**config.mk**
```make
export PLATFORM = asap7
export DESIGN_NAME = approx_dot_accumulator
export DESIGN_NICKNAME = d
export VERILOG_FILES = /design/src/rtl/approx_mac_pkg.sv /design/src/rtl/approx_sat_adder.sv /design/src/rtl/approx_dot_accumulator.sv
export SDC_FILE = /design/constraint.sdc
export NUM_CORES = 1
export LEC_CHECK = 0
export ABC_AREA = 1
export ABC_CLOCK_PERIOD_IN_PS = 218
export BUFFER_PORTS_ARGS = -buffer_cell BUFx2_ASAP7_75t_R
export CAP_MARGIN = 20
export CORE_MARGIN = 0.5
export CORE_UTILIZATION = 53
export CORNER = BC
export CTS_CLUSTER_DIAMETER = 50
export CTS_CLUSTER_SIZE = 30
export DETAILED_ROUTE_END_ITERATION = 8
export HOLD_SLACK_MARGIN = 8.0
export PLACE_DENSITY = 0.79
export REMOVE_ABC_BUFFERS = 1
export SKIP_LAST_GASP = 1
export SLEW_MARGIN = 10
export SYNTH_ARGS = -nofsm -noshare
export SYNTH_HDL_FRONTEND = slang
export SYNTH_SLANG_ARGS = --single-unit
```
**constraint.sdc**
```tcl
# times in ps, capacitances in fF
create_clock -name clk -period 218 [get_ports clk]
set_input_delay 43.6 -clock clk [delete_from_list [all_inputs] [get_ports clk]]
set_output_delay 43.6 -clock clk [all_outputs]
set_load 0.5 [all_outputs]
```
**src/rtl/approx_mac_pkg.sv**
```systemverilog
// Shared types and constants for the approximate-multiplier MAC wrapper.
package approx_mac_pkg;

  localparam int OPERAND_W = 8;
  localparam int PRODUCT_W = 16;

  // Calibrated mean under-estimate of the multiplier's truncated partial-product columns.
  localparam logic [PRODUCT_W-1:0] APX_MEAN_COMP = 16'd32;

  typedef enum logic [1:0] {
    IDLE,
    ACCUM,
    FLUSH,
    HOLD
  } state_e;

endpackage

```
**src/rtl/approx_sat_adder.sv**
```systemverilog
// Unsigned saturating adder: y = min(a + b, 2^ACC_W - 1), sat flags the clamp.
module approx_sat_adder #(
  parameter int ACC_W = 24,
  parameter int B_W   = 16
) (
  input  logic [ACC_W-1:0] a,
  input  logic [B_W-1:0]   b,
  output logic [ACC_W-1:0] y,
  output logic             sat
);

  localparam int SUM_W = ((ACC_W > B_W) ? ACC_W : B_W) + 1;

  function automatic logic [ACC_W-1:0] sat_clip(input logic [SUM_W-1:0] s);
    if (|s[SUM_W-1:ACC_W]) return '1;
    return s[ACC_W-1:0];
  endfunction

  logic [SUM_W-1:0] sum;

  assign sum = SUM_W'(a) + SUM_W'(b);
  assign sat = |sum[SUM_W-1:ACC_W];
  assign y   = sat_clip(sum);

endmodule

```
**src/rtl/approx_dot_accumulator.sv**
```systemverilog
// Streaming saturating dot-product accumulator around an external 8x8 approximate multiplier.
// Optional: define APPROX_MEAN_COMP_EN to add APX_MEAN_COMP to every product before accumulation.
module approx_dot_accumulator
  import approx_mac_pkg::*;
#(
  parameter int VEC_LEN = 16,
  parameter int ACC_W   = 24
) (
  input  logic                 clk,
  input  logic                 rst_n,
  input  logic                 in_valid,
  output logic                 in_ready,
  input  logic [OPERAND_W-1:0] in_a,
  input  logic [OPERAND_W-1:0] in_b,
  input  logic                 in_last,
  output logic [OPERAND_W-1:0] mul_a,
  output logic [OPERAND_W-1:0] mul_b,
  input  logic [PRODUCT_W-1:0] mul_p,
  output logic                 out_valid,
  input  logic                 out_ready,
  output logic [ACC_W-1:0]     out_acc,
  output logic [7:0]           out_count,
  output logic                 out_sat
);

`ifdef APPROX_MEAN_COMP_EN
  localparam int ADD_W = PRODUCT_W + 1;
  logic [ADD_W-1:0] addend;
  assign addend = {1'b0, mul_p} + {1'b0, APX_MEAN_COMP};
`else
  localparam int ADD_W = PRODUCT_W;
  logic [ADD_W-1:0] addend;
  assign addend = mul_p;
`endif

  state_e                 state_q, state_d;
  logic                   in_ready_q, in_ready_d;
  logic [OPERAND_W-1:0]   mul_a_q, mul_a_d;
  logic [OPERAND_W-1:0]   mul_b_q, mul_b_d;
  logic                   vld_p1_q, vld_p1_d;
  logic                   last_p1_q, last_p1_d;
  logic [7:0]             cnt_q, cnt_d;
  logic [ACC_W-1:0]       acc_p2_q, acc_p2_d;
  logic                   sat_p2_q, sat_p2_d;
  logic                   out_valid_q, out_valid_d;
  logic [ACC_W-1:0]       out_acc_q, out_acc_d;
  logic [7:0]             out_count_q, out_count_d;
  logic                   out_sat_q, out_sat_d;

  logic                   accept;
  logic                   hit_len;
  logic                   end_vec;
  logic [ACC_W-1:0]       acc_sum;
  logic                   acc_ovf;

  approx_sat_adder #(
    .ACC_W (ACC_W),
    .B_W   (ADD_W)
  ) u_sat_add (
    .a   (acc_p2_q),
    .b   (addend),
    .y   (acc_sum),
    .sat (acc_ovf)
  );

  assign accept  = in_valid & in_ready_q;
  assign hit_len = (({1'b0, cnt_q} + 9'd1) == 9'(VEC_LEN));
  assign end_vec = in_last | hit_len;

  always_comb begin
    state_d     = state_q;
    mul_a_d     = mul_a_q;
    mul_b_d     = mul_b_q;
    vld_p1_d    = 1'b0;
    last_p1_d   = 1'b0;
    cnt_d       = cnt_q;
    acc_p2_d    = acc_p2_q;
    sat_p2_d    = sat_p2_q;
    out_valid_d = out_valid_q;
    out_acc_d   = out_acc_q;
    out_count_d = out_count_q;
    out_sat_d   = out_sat_q;

    // stage 1: operand capture toward the multiplier
    if (accept) begin
      mul_a_d   = in_a;
      mul_b_d   = in_b;
      vld_p1_d  = 1'b1;
      last_p1_d = end_vec;
      cnt_d     = cnt_q + 8'd1;
      state_d   = end_vec ? FLUSH : ACCUM;
    end

    // stage 2: saturating accumulate of the returned product
    if (vld_p1_q) begin
      acc_p2_d = acc_sum;
      sat_p2_d = sat_p2_q | acc_ovf;
    end

    case (state_q)
      FLUSH: begin
        // The final element's add lands on the first FLUSH edge; publish on the next one.
        if (!(vld_p1_q & last_p1_q)) begin
          out_acc_d   = acc_p2_q;
          out_count_d = cnt_q;
          out_sat_d   = sat_p2_q;
          out_valid_d = 1'b1;
          acc_p2_d    = '0;
          cnt_d       = '0;
          sat_p2_d    = 1'b0;
          state_d     = HOLD;
        end
      end
      HOLD: begin
        if (out_valid_q & out_ready) begin
          out_valid_d = 1'b0;
          state_d     = IDLE;
        end
      end
      default: ;
    endcase

    in_ready_d = (state_d == IDLE) || (state_d == ACCUM);
  end

  always_ff @(posedge clk or negedge rst_n) begin
    if (!rst_n) begin
      state_q     <= IDLE;
      in_ready_q  <= 1'b0;
      mul_a_q     <= '0;
      mul_b_q     <= '0;
      vld_p1_q    <= 1'b0;
      last_p1_q   <= 1'b0;
      cnt_q       <= '0;
      acc_p2_q    <= '0;
      sat_p2_q    <= 1'b0;
      out_valid_q <= 1'b0;
      out_acc_q   <= '0;
      out_count_q <= '0;
      out_sat_q   <= 1'b0;
    end else begin
      state_q     <= state_d;
      in_ready_q  <= in_ready_d;
      mul_a_q     <= mul_a_d;
      mul_b_q     <= mul_b_d;
      vld_p1_q    <= vld_p1_d;
      last_p1_q   <= last_p1_d;
      cnt_q       <= cnt_d;
      acc_p2_q    <= acc_p2_d;
      sat_p2_q    <= sat_p2_d;
      out_valid_q <= out_valid_d;
      out_acc_q   <= out_acc_d;
      out_count_q <= out_count_d;
      out_sat_q   <= out_sat_d;
    end
  end

  assign in_ready  = in_ready_q;
  assign mul_a     = mul_a_q;
  assign mul_b     = mul_b_q;
  assign out_valid = out_valid_q;
  assign out_acc   = out_acc_q;
  assign out_count = out_count_q;
  assign out_sat   = out_sat_q;

endmodule

```
* Word-level counts from Yosys, hierarchy flattened
Index checks and enable logic that the tools add are counted.
Storage, ports and cells: register bits 88, output and inout port bits 51
Cells by class: add/subtract/negate cells 3, eq/ne operators 6, multiplexer cells 22, bitwise logic cells 6, reductions and logical operators 5
Operators with widths (count):
- 24-bit 2-to-1 mux | 5
- 24-bit by 16-bit adder with 25-bit output | 1
- 8-bit 2-to-1 mux | 3
- 8-bit by 1-bit adder with 9-bit output (second input constant) | 1
- 9-bit by 5-bit equality test with 1-bit output (second input constant) | 1
- 8-bit by 1-bit adder with 8-bit output (second input constant) | 1
- 1-bit 2-to-1 mux | 8
- 2-bit 2-to-1 mux | 4
- 2-bit equality test (second input constant) | 2
- 2-bit != test (second input constant) | 2
- 2-bit case mux with 2 select lines | 1
- 1-bit bitwise AND | 3
- 3-bit AND reduction | 1
- 2-bit by 1-bit equality test with 1-bit output (second input constant) | 1
- 2-bit logical NOT | 1
- 1-bit bitwise OR | 2
- 1-bit case mux with 2 select lines | 1
- 2-bit AND reduction | 1
- 2-bit nonzero test | 1
- 1-bit logical OR | 1
- 1-bit NOT | 1

* Logic depth before layout (Yosys ltp)
Gate-level depths: netlist of run 1.
depth in word-level cells 9, depth in mapped cells 13, depth with buffers taken out 13

* Cells and area by module
Synthesis of run 1 repeated with hierarchy kept, for this count alone.
Unflattened totals: cells, all modules 736, area, all modules 91.985 µm²
Modules (own cells, without submodules):
- approx_dot_accumulator | times used 1, cells each 431, area each 60.915 µm², seq. area each 33.359 µm²
- approx_sat_adder | times used 1, cells each 305, area each 31.070 µm², seq. area each 0.000 µm²

* Least setup slack after synthesis of run 1
No wires, ideal clock.
path kind reg2reg, start point register acc_p2_q[1], end point register acc_p2_q[0], data arrival time 220.9 ps, required time 203.2 ps, setup slack -17.6 ps, cell stages (with the launch flop) 11, path buffers 0, clock period less this slack 235.6 ps, cells stage by stage DFFASRHQNx1 -> INVx1 -> FAx1 -> INVx1 -> NAND2x1 -> NOR2x1 -> NOR2x1 -> OAI21x1 -> NAND2x1 -> AOI21x1 -> OA21x2
Between the ends: longest elaborated chain between the ends 6
RTL lines:
- start: declaration | RTL line approx_dot_accumulator.sv:43 | logic [ACC_W-1:0] acc_p2_q, acc_p2_d;
- start signal: assignment | RTL line approx_dot_accumulator.sv:149 | acc_p2_q <= acc_p2_d;
- 24-bit by 16-bit adder with 25-bit output * | RTL line approx_sat_adder.sv:21 | assign sum = SUM_W'(a) + SUM_W'(b);
- 1-bit 2-to-1 mux * | RTL line approx_sat_adder.sv:15 | if (|s[SUM_W-1:ACC_W]) return '1;
- 24-bit 2-to-1 mux * | RTL line approx_sat_adder.sv:16 | return s[ACC_W-1:0];
- 24-bit 2-to-1 mux * | RTL line approx_dot_accumulator.sv:95 | if (vld_p1_q) begin
- 24-bit 2-to-1 mux | RTL line approx_dot_accumulator.sv:103 | if (!(vld_p1_q & last_p1_q)) begin
- 24-bit 2-to-1 mux * | RTL line approx_dot_accumulator.sv:100 | case (state_q)
- via acc_p2_d[0] | RTL line approx_dot_accumulator.sv:43
Mark *: on every way through the listed nets, which the timed path passes. The rest lies on a longest branch. A chain may end at the register's enable or synchronous reset.

* Worst setup path in the final report of run 1
start point register acc_p2_q[0], end point register acc_p2_q[22]
Between the ends: longest elaborated chain between the ends 6
RTL lines (RTL line):
- 24-bit by 16-bit adder with 25-bit output * | approx_sat_adder.sv:21
- 1-bit 2-to-1 mux | approx_sat_adder.sv:15
- 24-bit 2-to-1 mux * | approx_sat_adder.sv:16
- 24-bit 2-to-1 mux * | approx_dot_accumulator.sv:95
- 24-bit 2-to-1 mux | approx_dot_accumulator.sv:103
- 24-bit 2-to-1 mux * | approx_dot_accumulator.sv:100
- via acc_p2_d[22] | approx_dot_accumulator.sv:43
Marks and branches as above.

==> reports/qor.yml, run 1 <==
firstDrtPassIters: 4
portBuffers: 87
gp_congestion: 0.572
slew_headroom_pct: 72.5
hpwlAfterDp_mm: 1.22
worstMarginPinSlew_ps: 88.1
r2r_slack_ps: -10
wl_mm: 1.60
clock_latency_ps: 50
synth_largest_area_cell: "DFFASRHQNx1"
core_area_sq_um: 155
holdPathStages: 3
gr-usage-all-layers_pct: 11.4
worst_setup_path_end_kind: "flip-flop"
maxCapViolations: 0
synth_ff_type: "DFFASRHQNx1"
vias_per_cell: 6.30
synthCells: 646
cp_max_fo: 9
period_needed_ps: 228
ys_seq_elements: 88
row_count: 46
crit_path_start_kind: "flip-flop"
yosysSeqAreaShare_pct: 40.2
p_leak_nw: 57.0
drt_iter0_drc: 123
synth_area_leaders: "DFFASRHQNx1 (40%), AOI21x1 (7.6%), AO21x1 (7.2%), NOR2x1 (7.2%), INVx1 (6.7%)"
outcome: "finished with violations"
drcViolationCount: 0
fmax_mhz: 4390
arrival_ps: 263
failed_checks: "setup timing"
nets: 920
worstHoldStart: "in_b[5]"
finalWorstSetupSlack_ps: -9.74
ys_warn_count: 1
multi_input_area_sq_um: 41.8
regArea_sq_um: 33.4
cts_max_level: 3
required_ps: 253
synth_top_area_share_pct: 40.2
grt_pass1_vias: 5945
placed_cell_area_sq_um: 98.5
io_pins: 88
clock_sinks: 88
powerDensity_mw_per_mm2: 12000
drive_gt1_share_pct: 28.1
fp.dieArea_sq_um: 183
ant_nets: 0
avgSynthCellArea_sq_um: 0.129
synthMostInstantiatedCell: "INVx1"
grt_pass1_wl_mm: 2.66
hold_path_class: "in2reg"
cts_buffers: 9
dp_cells: 939
finClkSkew_ps: 3.40
clk_pin_slew_ps: 22
setup_violations: 24
die_w_microns: 13.5
rsz0062_at_grt: "true"
diodes: 0
hold_viol: 0
cts_tree: "done"
finalInstanceArea_sq_um: 102
yosys-top-cells-count: "INVx1 (128), DFFASRHQNx1 (88), AO21x1 (68), NOR2x1 (68), NAND2x1 (63)"
r2r-start: "acc_p2_q[0]$_DFF_PN0_"
total_power_mw: 1.23
ir_worst_vdd_mv: 3.63
synthArstFlopShare_pct: 100
fin_cells: 979
area_growth_pct: 23.1
initial_core_util_pct: 53.6
synth.distinct_cells: 31
worst-setup-path-type: "reg2reg"
hold_path_end: "mul_b[5]$_DFFE_PN0P_"
finalCritPeriodShare_pct: 104
syn_area_sq_um: 83.0
wire_per_inst_microns: 1.63
clock-root-buffer: "BUFx4"
vias: 6166
fillCellCount: 815
r2r_cells: 12
die_h_microns: 13.5
grt_overflow: 0
drv_slew: 0
clockBufferDepth: 2
r2r_end: "acc_p2_q[22]$_DFF_PN0_"
grt_max_degree: 44
## final cells by class
cell class	instances	share of cell area [%]
Tie cell	88	3.77
Multi-Input combinational cell	403	40.9
Clock inverter	5	0.442
Sequential cell	88	32.6
Clock buffer	11	1.24
Timing Repair Buffer	162	12.8
Tap cell	92	2.62
Inverter	130	5.61
## stage by stage
step	TNS, ps	utilization (%)	hold slack [ps]	worst slack (ps)
floorplan	-5055	-	26.7	-128
global placement	-398	63.6	43.2	-20.1
detailed placement	-450	63.6	43.4	-22.8
CTS	-62.1	66.0	14.3	-5.24
global route	-326	66.0	12.1	-16.2
finish	-157	66.0	15.5	-9.74
## power by group
group          total, mW  switching [mW]  internal, mW  leakage [nW]
Sequential         0.439          0.0155         0.423          9.67
Combinational      0.404           0.217         0.187          46.0
Clock              0.386           0.229         0.156          1.33
Total               1.23           0.462         0.766          57.0
## cell families (layout without fill, tap and decap cells)
group	after synthesis	in the layout	synth area share, %
buffers and inverters	154	308	9.59
adders and majority gates	2	2	0.404
DFF	88	88	40.2
AOI/OAI and AO/OA	172	172	21.5
other	1	88	0.0527
and+or+nand+nor	191	191	20.9
xor gates and xnor gates	38	38	7.37
## cells in the final DEF (no fill, tap or decap), drive strengths merged
cell type | Yosys | final
BUF | 24 | 173
INV | 130 | 135
DFFASRHQN | 88 | 88
TIEHI | 1 | 88
NOR2 | 71 | 71
AO21 | 68 | 68
NAND2 | 64 | 64
AOI21 | 54 | 54
OAI21 | 36 | 36
AND3 | 35 | 35
XOR2 | 28 | 28
OA21 | 14 | 14
XNOR2 | 10 | 10
AND2 | 8 | 8
OR2 | 4 | 4
AND4 | 3 | 3
OR4 | 2 | 2
NAND3 | 2 | 2
OR5 | 1 | 1
MAJ | 1 | 1
AND5 | 1 | 1
FA | 1 | 1
## critical path, stage by stage (launching register included)
cell and delay, ps:
DFFASRHQNx1 49, NOR2x1 15, FAx1 18, INVx1 14, NAND2x1 9, NOR2x1 11, NOR2x1 12, OAI21x1 18
NAND2x1 14, AOI21x1 12, BUFx6f 19, AOI21x1 9, AOI21x1 10
## worst max path at each step
stage,start,end,slack (ps),cells after the start
final,acc_p2_q[0]$_DFF_PN0_,acc_p2_q[22]$_DFF_PN0_,-10,12
after global routing,acc_p2_q[0]$_DFF_PN0_,acc_p2_q[22]$_DFF_PN0_,-16,12
after CTS,acc_p2_q[0]$_DFF_PN0_,acc_p2_q[23]$_DFF_PN0_,-5,12
after detailed placement,mul_p[0],acc_p2_q[1]$_DFF_PN0_,-23,13
after global placement,mul_p[0],acc_p2_q[1]$_DFF_PN0_,-20,13
after floorplan,vld_p1_q$_DFF_PN0_,acc_p2_q[16]$_DFF_PN0_,-128,5
## layer usage
layer | wire, microns | vias to the layer above | GRT usage [%] | part of all wire [%]
M1 | - | 2390 | - | -
M2 | 554 | 3385 | 25.5 | 35
M3 | 837 | 307 | 24.1 | 52
M4 | 138 | 84 | 2.14 | 8.6
M5 | 70 | 0 | 4.03 | 4.4
M6 | 0 | 0 | 0 | 0
M7 | 0 | - | 0 | 0
## registers in the layout (all words and copies together), names as in the netlist, 2 cells and up
| register | flops |
|---|---|
| cnt_q | 8 |
| out_count | 8 |
| acc_p2_q | 24 |
| mul_b | 8 |
| mul_a | 8 |
| out_acc | 24 |
| state_q | 2 |
## timing repair
item / in CTS / in global routing
hold buffers: 19 / 0
gates cloned: 1 / 0
pin swaps: 14 / 1
setup buffers: 4 / 0
gates resized for setup: 6 / 0
hold endpoints to repair: 23 / 0
endpoints found under the setup margin: 25 / 25
No activity file was read; power rests on OpenSTA's default activity.
==> run 2: changes to the inputs <==
ABC_CLOCK_PERIOD_IN_PS = 290   (was 218)
CORE_UTILIZATION = 55   (was 53)
PLACE_DENSITY = not set   (was 0.79)
PLACE_DENSITY_LB_ADDON = 0.2   (was not set)
clock period = 290 ps   (was 218 ps; I/O delays follow)
==> run 2 against run 1 <==
Effect of this change:
- the flow now finishes without violations
- first-iteration DRC count decreased by 30%
- via count decreased by 7.2%
- final area decreased by 5.9%
- clock power decreased by 26%
- clock skew decreased by 0.19 ps
- register-to-register slack improved by 42 ps
- setup slack improved by 42 ps
- critical path depth decreased by 1
- die area decreased by 3.4%
- non-clock buffer count decreased by 65
- largest cell class unchanged
==> reports/qor.yml, run 2 (synthesis gave the netlist of run 1 again) <==
clockBufferDepth: 2  # unchanged
fmax_mhz: 3870  # -12%
clock-root-buffer: "BUFx4"
grt_util_m4_pct: 2.22  # +0.078 points
arrival_ps: 291  # +28 ps
outcome: "complete, no violations"
r2r_cells: 11  # -1
row_count: 45  # -2.2%
grt_pass1_vias: 5615  # -5.6%
p_leak_nw: 51.9  # -9.0%
fin_cells: 910  # -7.0%
io_pins: 88  # unchanged
area_growth_pct: 15.9
wl_mm: 1.47  # -8.1%
tns_ps: 0  # +157 ps
grt_max_degree: 46  # +4.5%
layout_common_cells: "INVx1 (128), DFFASRHQNx1 (88), TIEHIx1 (88)"
ctsHoldBuffers: 0  # -19
cp_max_fo: 9  # unchanged
hold_viol: 0  # unchanged
r2r-start: "acc_p2_q[1]$_DFF_PN0_"
grt_overflow: 0  # unchanged
die_h_microns: 13.3  # -1.7%
period_needed_ps: 258  # +30.4 ps
cts_setup_buffers: 0  # -4
portBuffers: 87  # unchanged
postLayoutCoreUtil_pct: 64.9  # -1.1 points
worstHoldStart: "in_a[7]"
wl_m4_microns: 106  # -23%
firstDrtPassIters: 4  # unchanged
m2_length_microns: 558  # +0.72%
ant_nets: 0  # unchanged
vias: 5720  # -7.2%
cts_buffers: 9  # unchanged
holdPathStages: 2  # -1
finalInstanceArea_sq_um: 96.2  # -5.9%
cts_tree: "done"
r2r_end: "acc_p2_q[23]$_DFF_PN0_"
die_w_microns: 13.3  # -1.7%
crit_path_start_kind: "flip-flop"
core_area_sq_um: 148  # -4.3%
use_m2_pct: 24.2  # -1.3 points
worst_setup_path_end_kind: "flip-flop"
placed_cell_area_sq_um: 94.6  # -4.0%
clock_sinks: 88  # unchanged
wl_m3_microns: 741  # -11%
slew_headroom_pct: 62.3  # -10 points
drcViolationCount: 0  # unchanged
cts_resized: 0  # -6
diodes: 0  # unchanged
worst-setup-path-type: "reg2reg"
gr-usage-all-layers_pct: 10.7  # -0.74 points
grt_util_m3_pct: 22.0  # -2.0 points
finClkSkew_ps: 3.21  # -0.192 ps
hold_path_end: "mul_a[7]$_DFFE_PN0P_"
ir_worst_vdd_mv: 2.57  # -29%
powerDensity_mw_per_mm2: 9200  # -23%
drive_gt1_share_pct: 22.0  # -6.1 points
finalCritPeriodShare_pct: 89.0  # -15 points
setup_violations: 0  # -100%
dp_cells: 896  # -4.6%
cts_max_level: 3  # unchanged
layout_commonest_cell: "INVx1"
worstMarginPinSlew_ps: 121  # +32.5 ps
hold_path_class: "in2reg"
required_ps: 323  # +70 ps
pre_cts_ws_ps: 12.3  # +35.1 ps
finalWorstSetupSlack_ps: 31.8  # +41.6 ps
clk_pin_slew_ps: 19  # -3 ps
busiest_layer: "M2"
fp.dieArea_sq_um: 177  # -3.4%
clock_latency_ps: 48  # about the same
initial_core_util_pct: 56.0  # +2.4 points
maxCapViolations: 0  # unchanged
wire_per_inst_microns: 1.61  # -1.2%
rsz0062_at_grt: "false"
hpwlAfterDp_mm: 1.13  # -7.0%
vias_per_cell: 6.29  # -0.20%
nets: 855  # -7.1%
gp_congestion: 0.538  # -6.0%
fillCellCount: 866  # +6.3%
drv_slew: 0  # unchanged
drt_iter0_drc: 86  # -30%
grt_pass1_wl_mm: 2.47  # -7.1%
r2r_slack_ps: 32  # +42 ps
[run 2: worst max-delay path by stage]
| stage | startpoint | end | slack, ps | depth (start not counted) |
|---|---|---|---|---|
| after detailed placement | mul_p[0] | acc_p2_q[21]$_DFF_PN0_ | 12 | 13 |
| after global placement | mul_p[0] | acc_p2_q[21]$_DFF_PN0_ | 17 | 13 |
| after CTS | acc_p2_q[1]$_DFF_PN0_ | acc_p2_q[23]$_DFF_PN0_ | 32 | 11 |
| final | acc_p2_q[1]$_DFF_PN0_ | acc_p2_q[23]$_DFF_PN0_ | 32 | 11 |
| after global routing | acc_p2_q[1]$_DFF_PN0_ | acc_p2_q[23]$_DFF_PN0_ | 19 | 11 |
| after floorplan | vld_p1_q$_DFF_PN0_ | acc_p2_q[16]$_DFF_PN0_ | -56 | 5 |
[run 2: final cells by class]
cell class                      count  area, sq um  share of cell area [%]
Multi-Input combinational cell    403         41.7                    43.3
Sequential cell                    88         33.4                    34.7
Timing Repair Buffer               97         7.33                    7.62
Inverter                          130         5.72                    5.94
Tie cell                           88         3.85                    4.00
Tap cell                           90         2.62                    2.73
Clock buffer                       12         1.50                    1.56
Clock inverter                      2        0.160                   0.167
[run 2: critical path, stage by stage (launching register included)]
cell and delay [ps]:
DFFASRHQNx1 45, INVx1 22, FAx1 26, INVx1 18
NAND2x1 9, NOR2x1 13, NOR2x1 14, OAI21x1 19
NAND2x1 12, AOI21x1 37, AOI21x1 15, AOI21x1 11
[run 2: per-stage QoR]
stage	power (mW)	hold slack [ps]
floorplan	0.559	41.1
global placement	0.606	43.0
detailed placement	0.608	44.4
CTS	0.892	19.2
global route	0.917	16.9
finish	0.885	20.6
[run 2: routing by layer]
metal	part of all wire (%)	vias to the layer above
M1	-	2258
M2	38	3105
M3	50	281
M4	7.2	72
M5	4.3	2
M6	0	2
M7	0	-
[run 2: report_power, final]
| part | switching, mW | internal (mW) | total (mW) |
|---|---|---|---|
| logic | 0.149 | 0.114 | 0.262 |
| registers | 0.0184 | 0.319 | 0.337 |
| clock network | 0.153 | 0.132 | 0.286 |
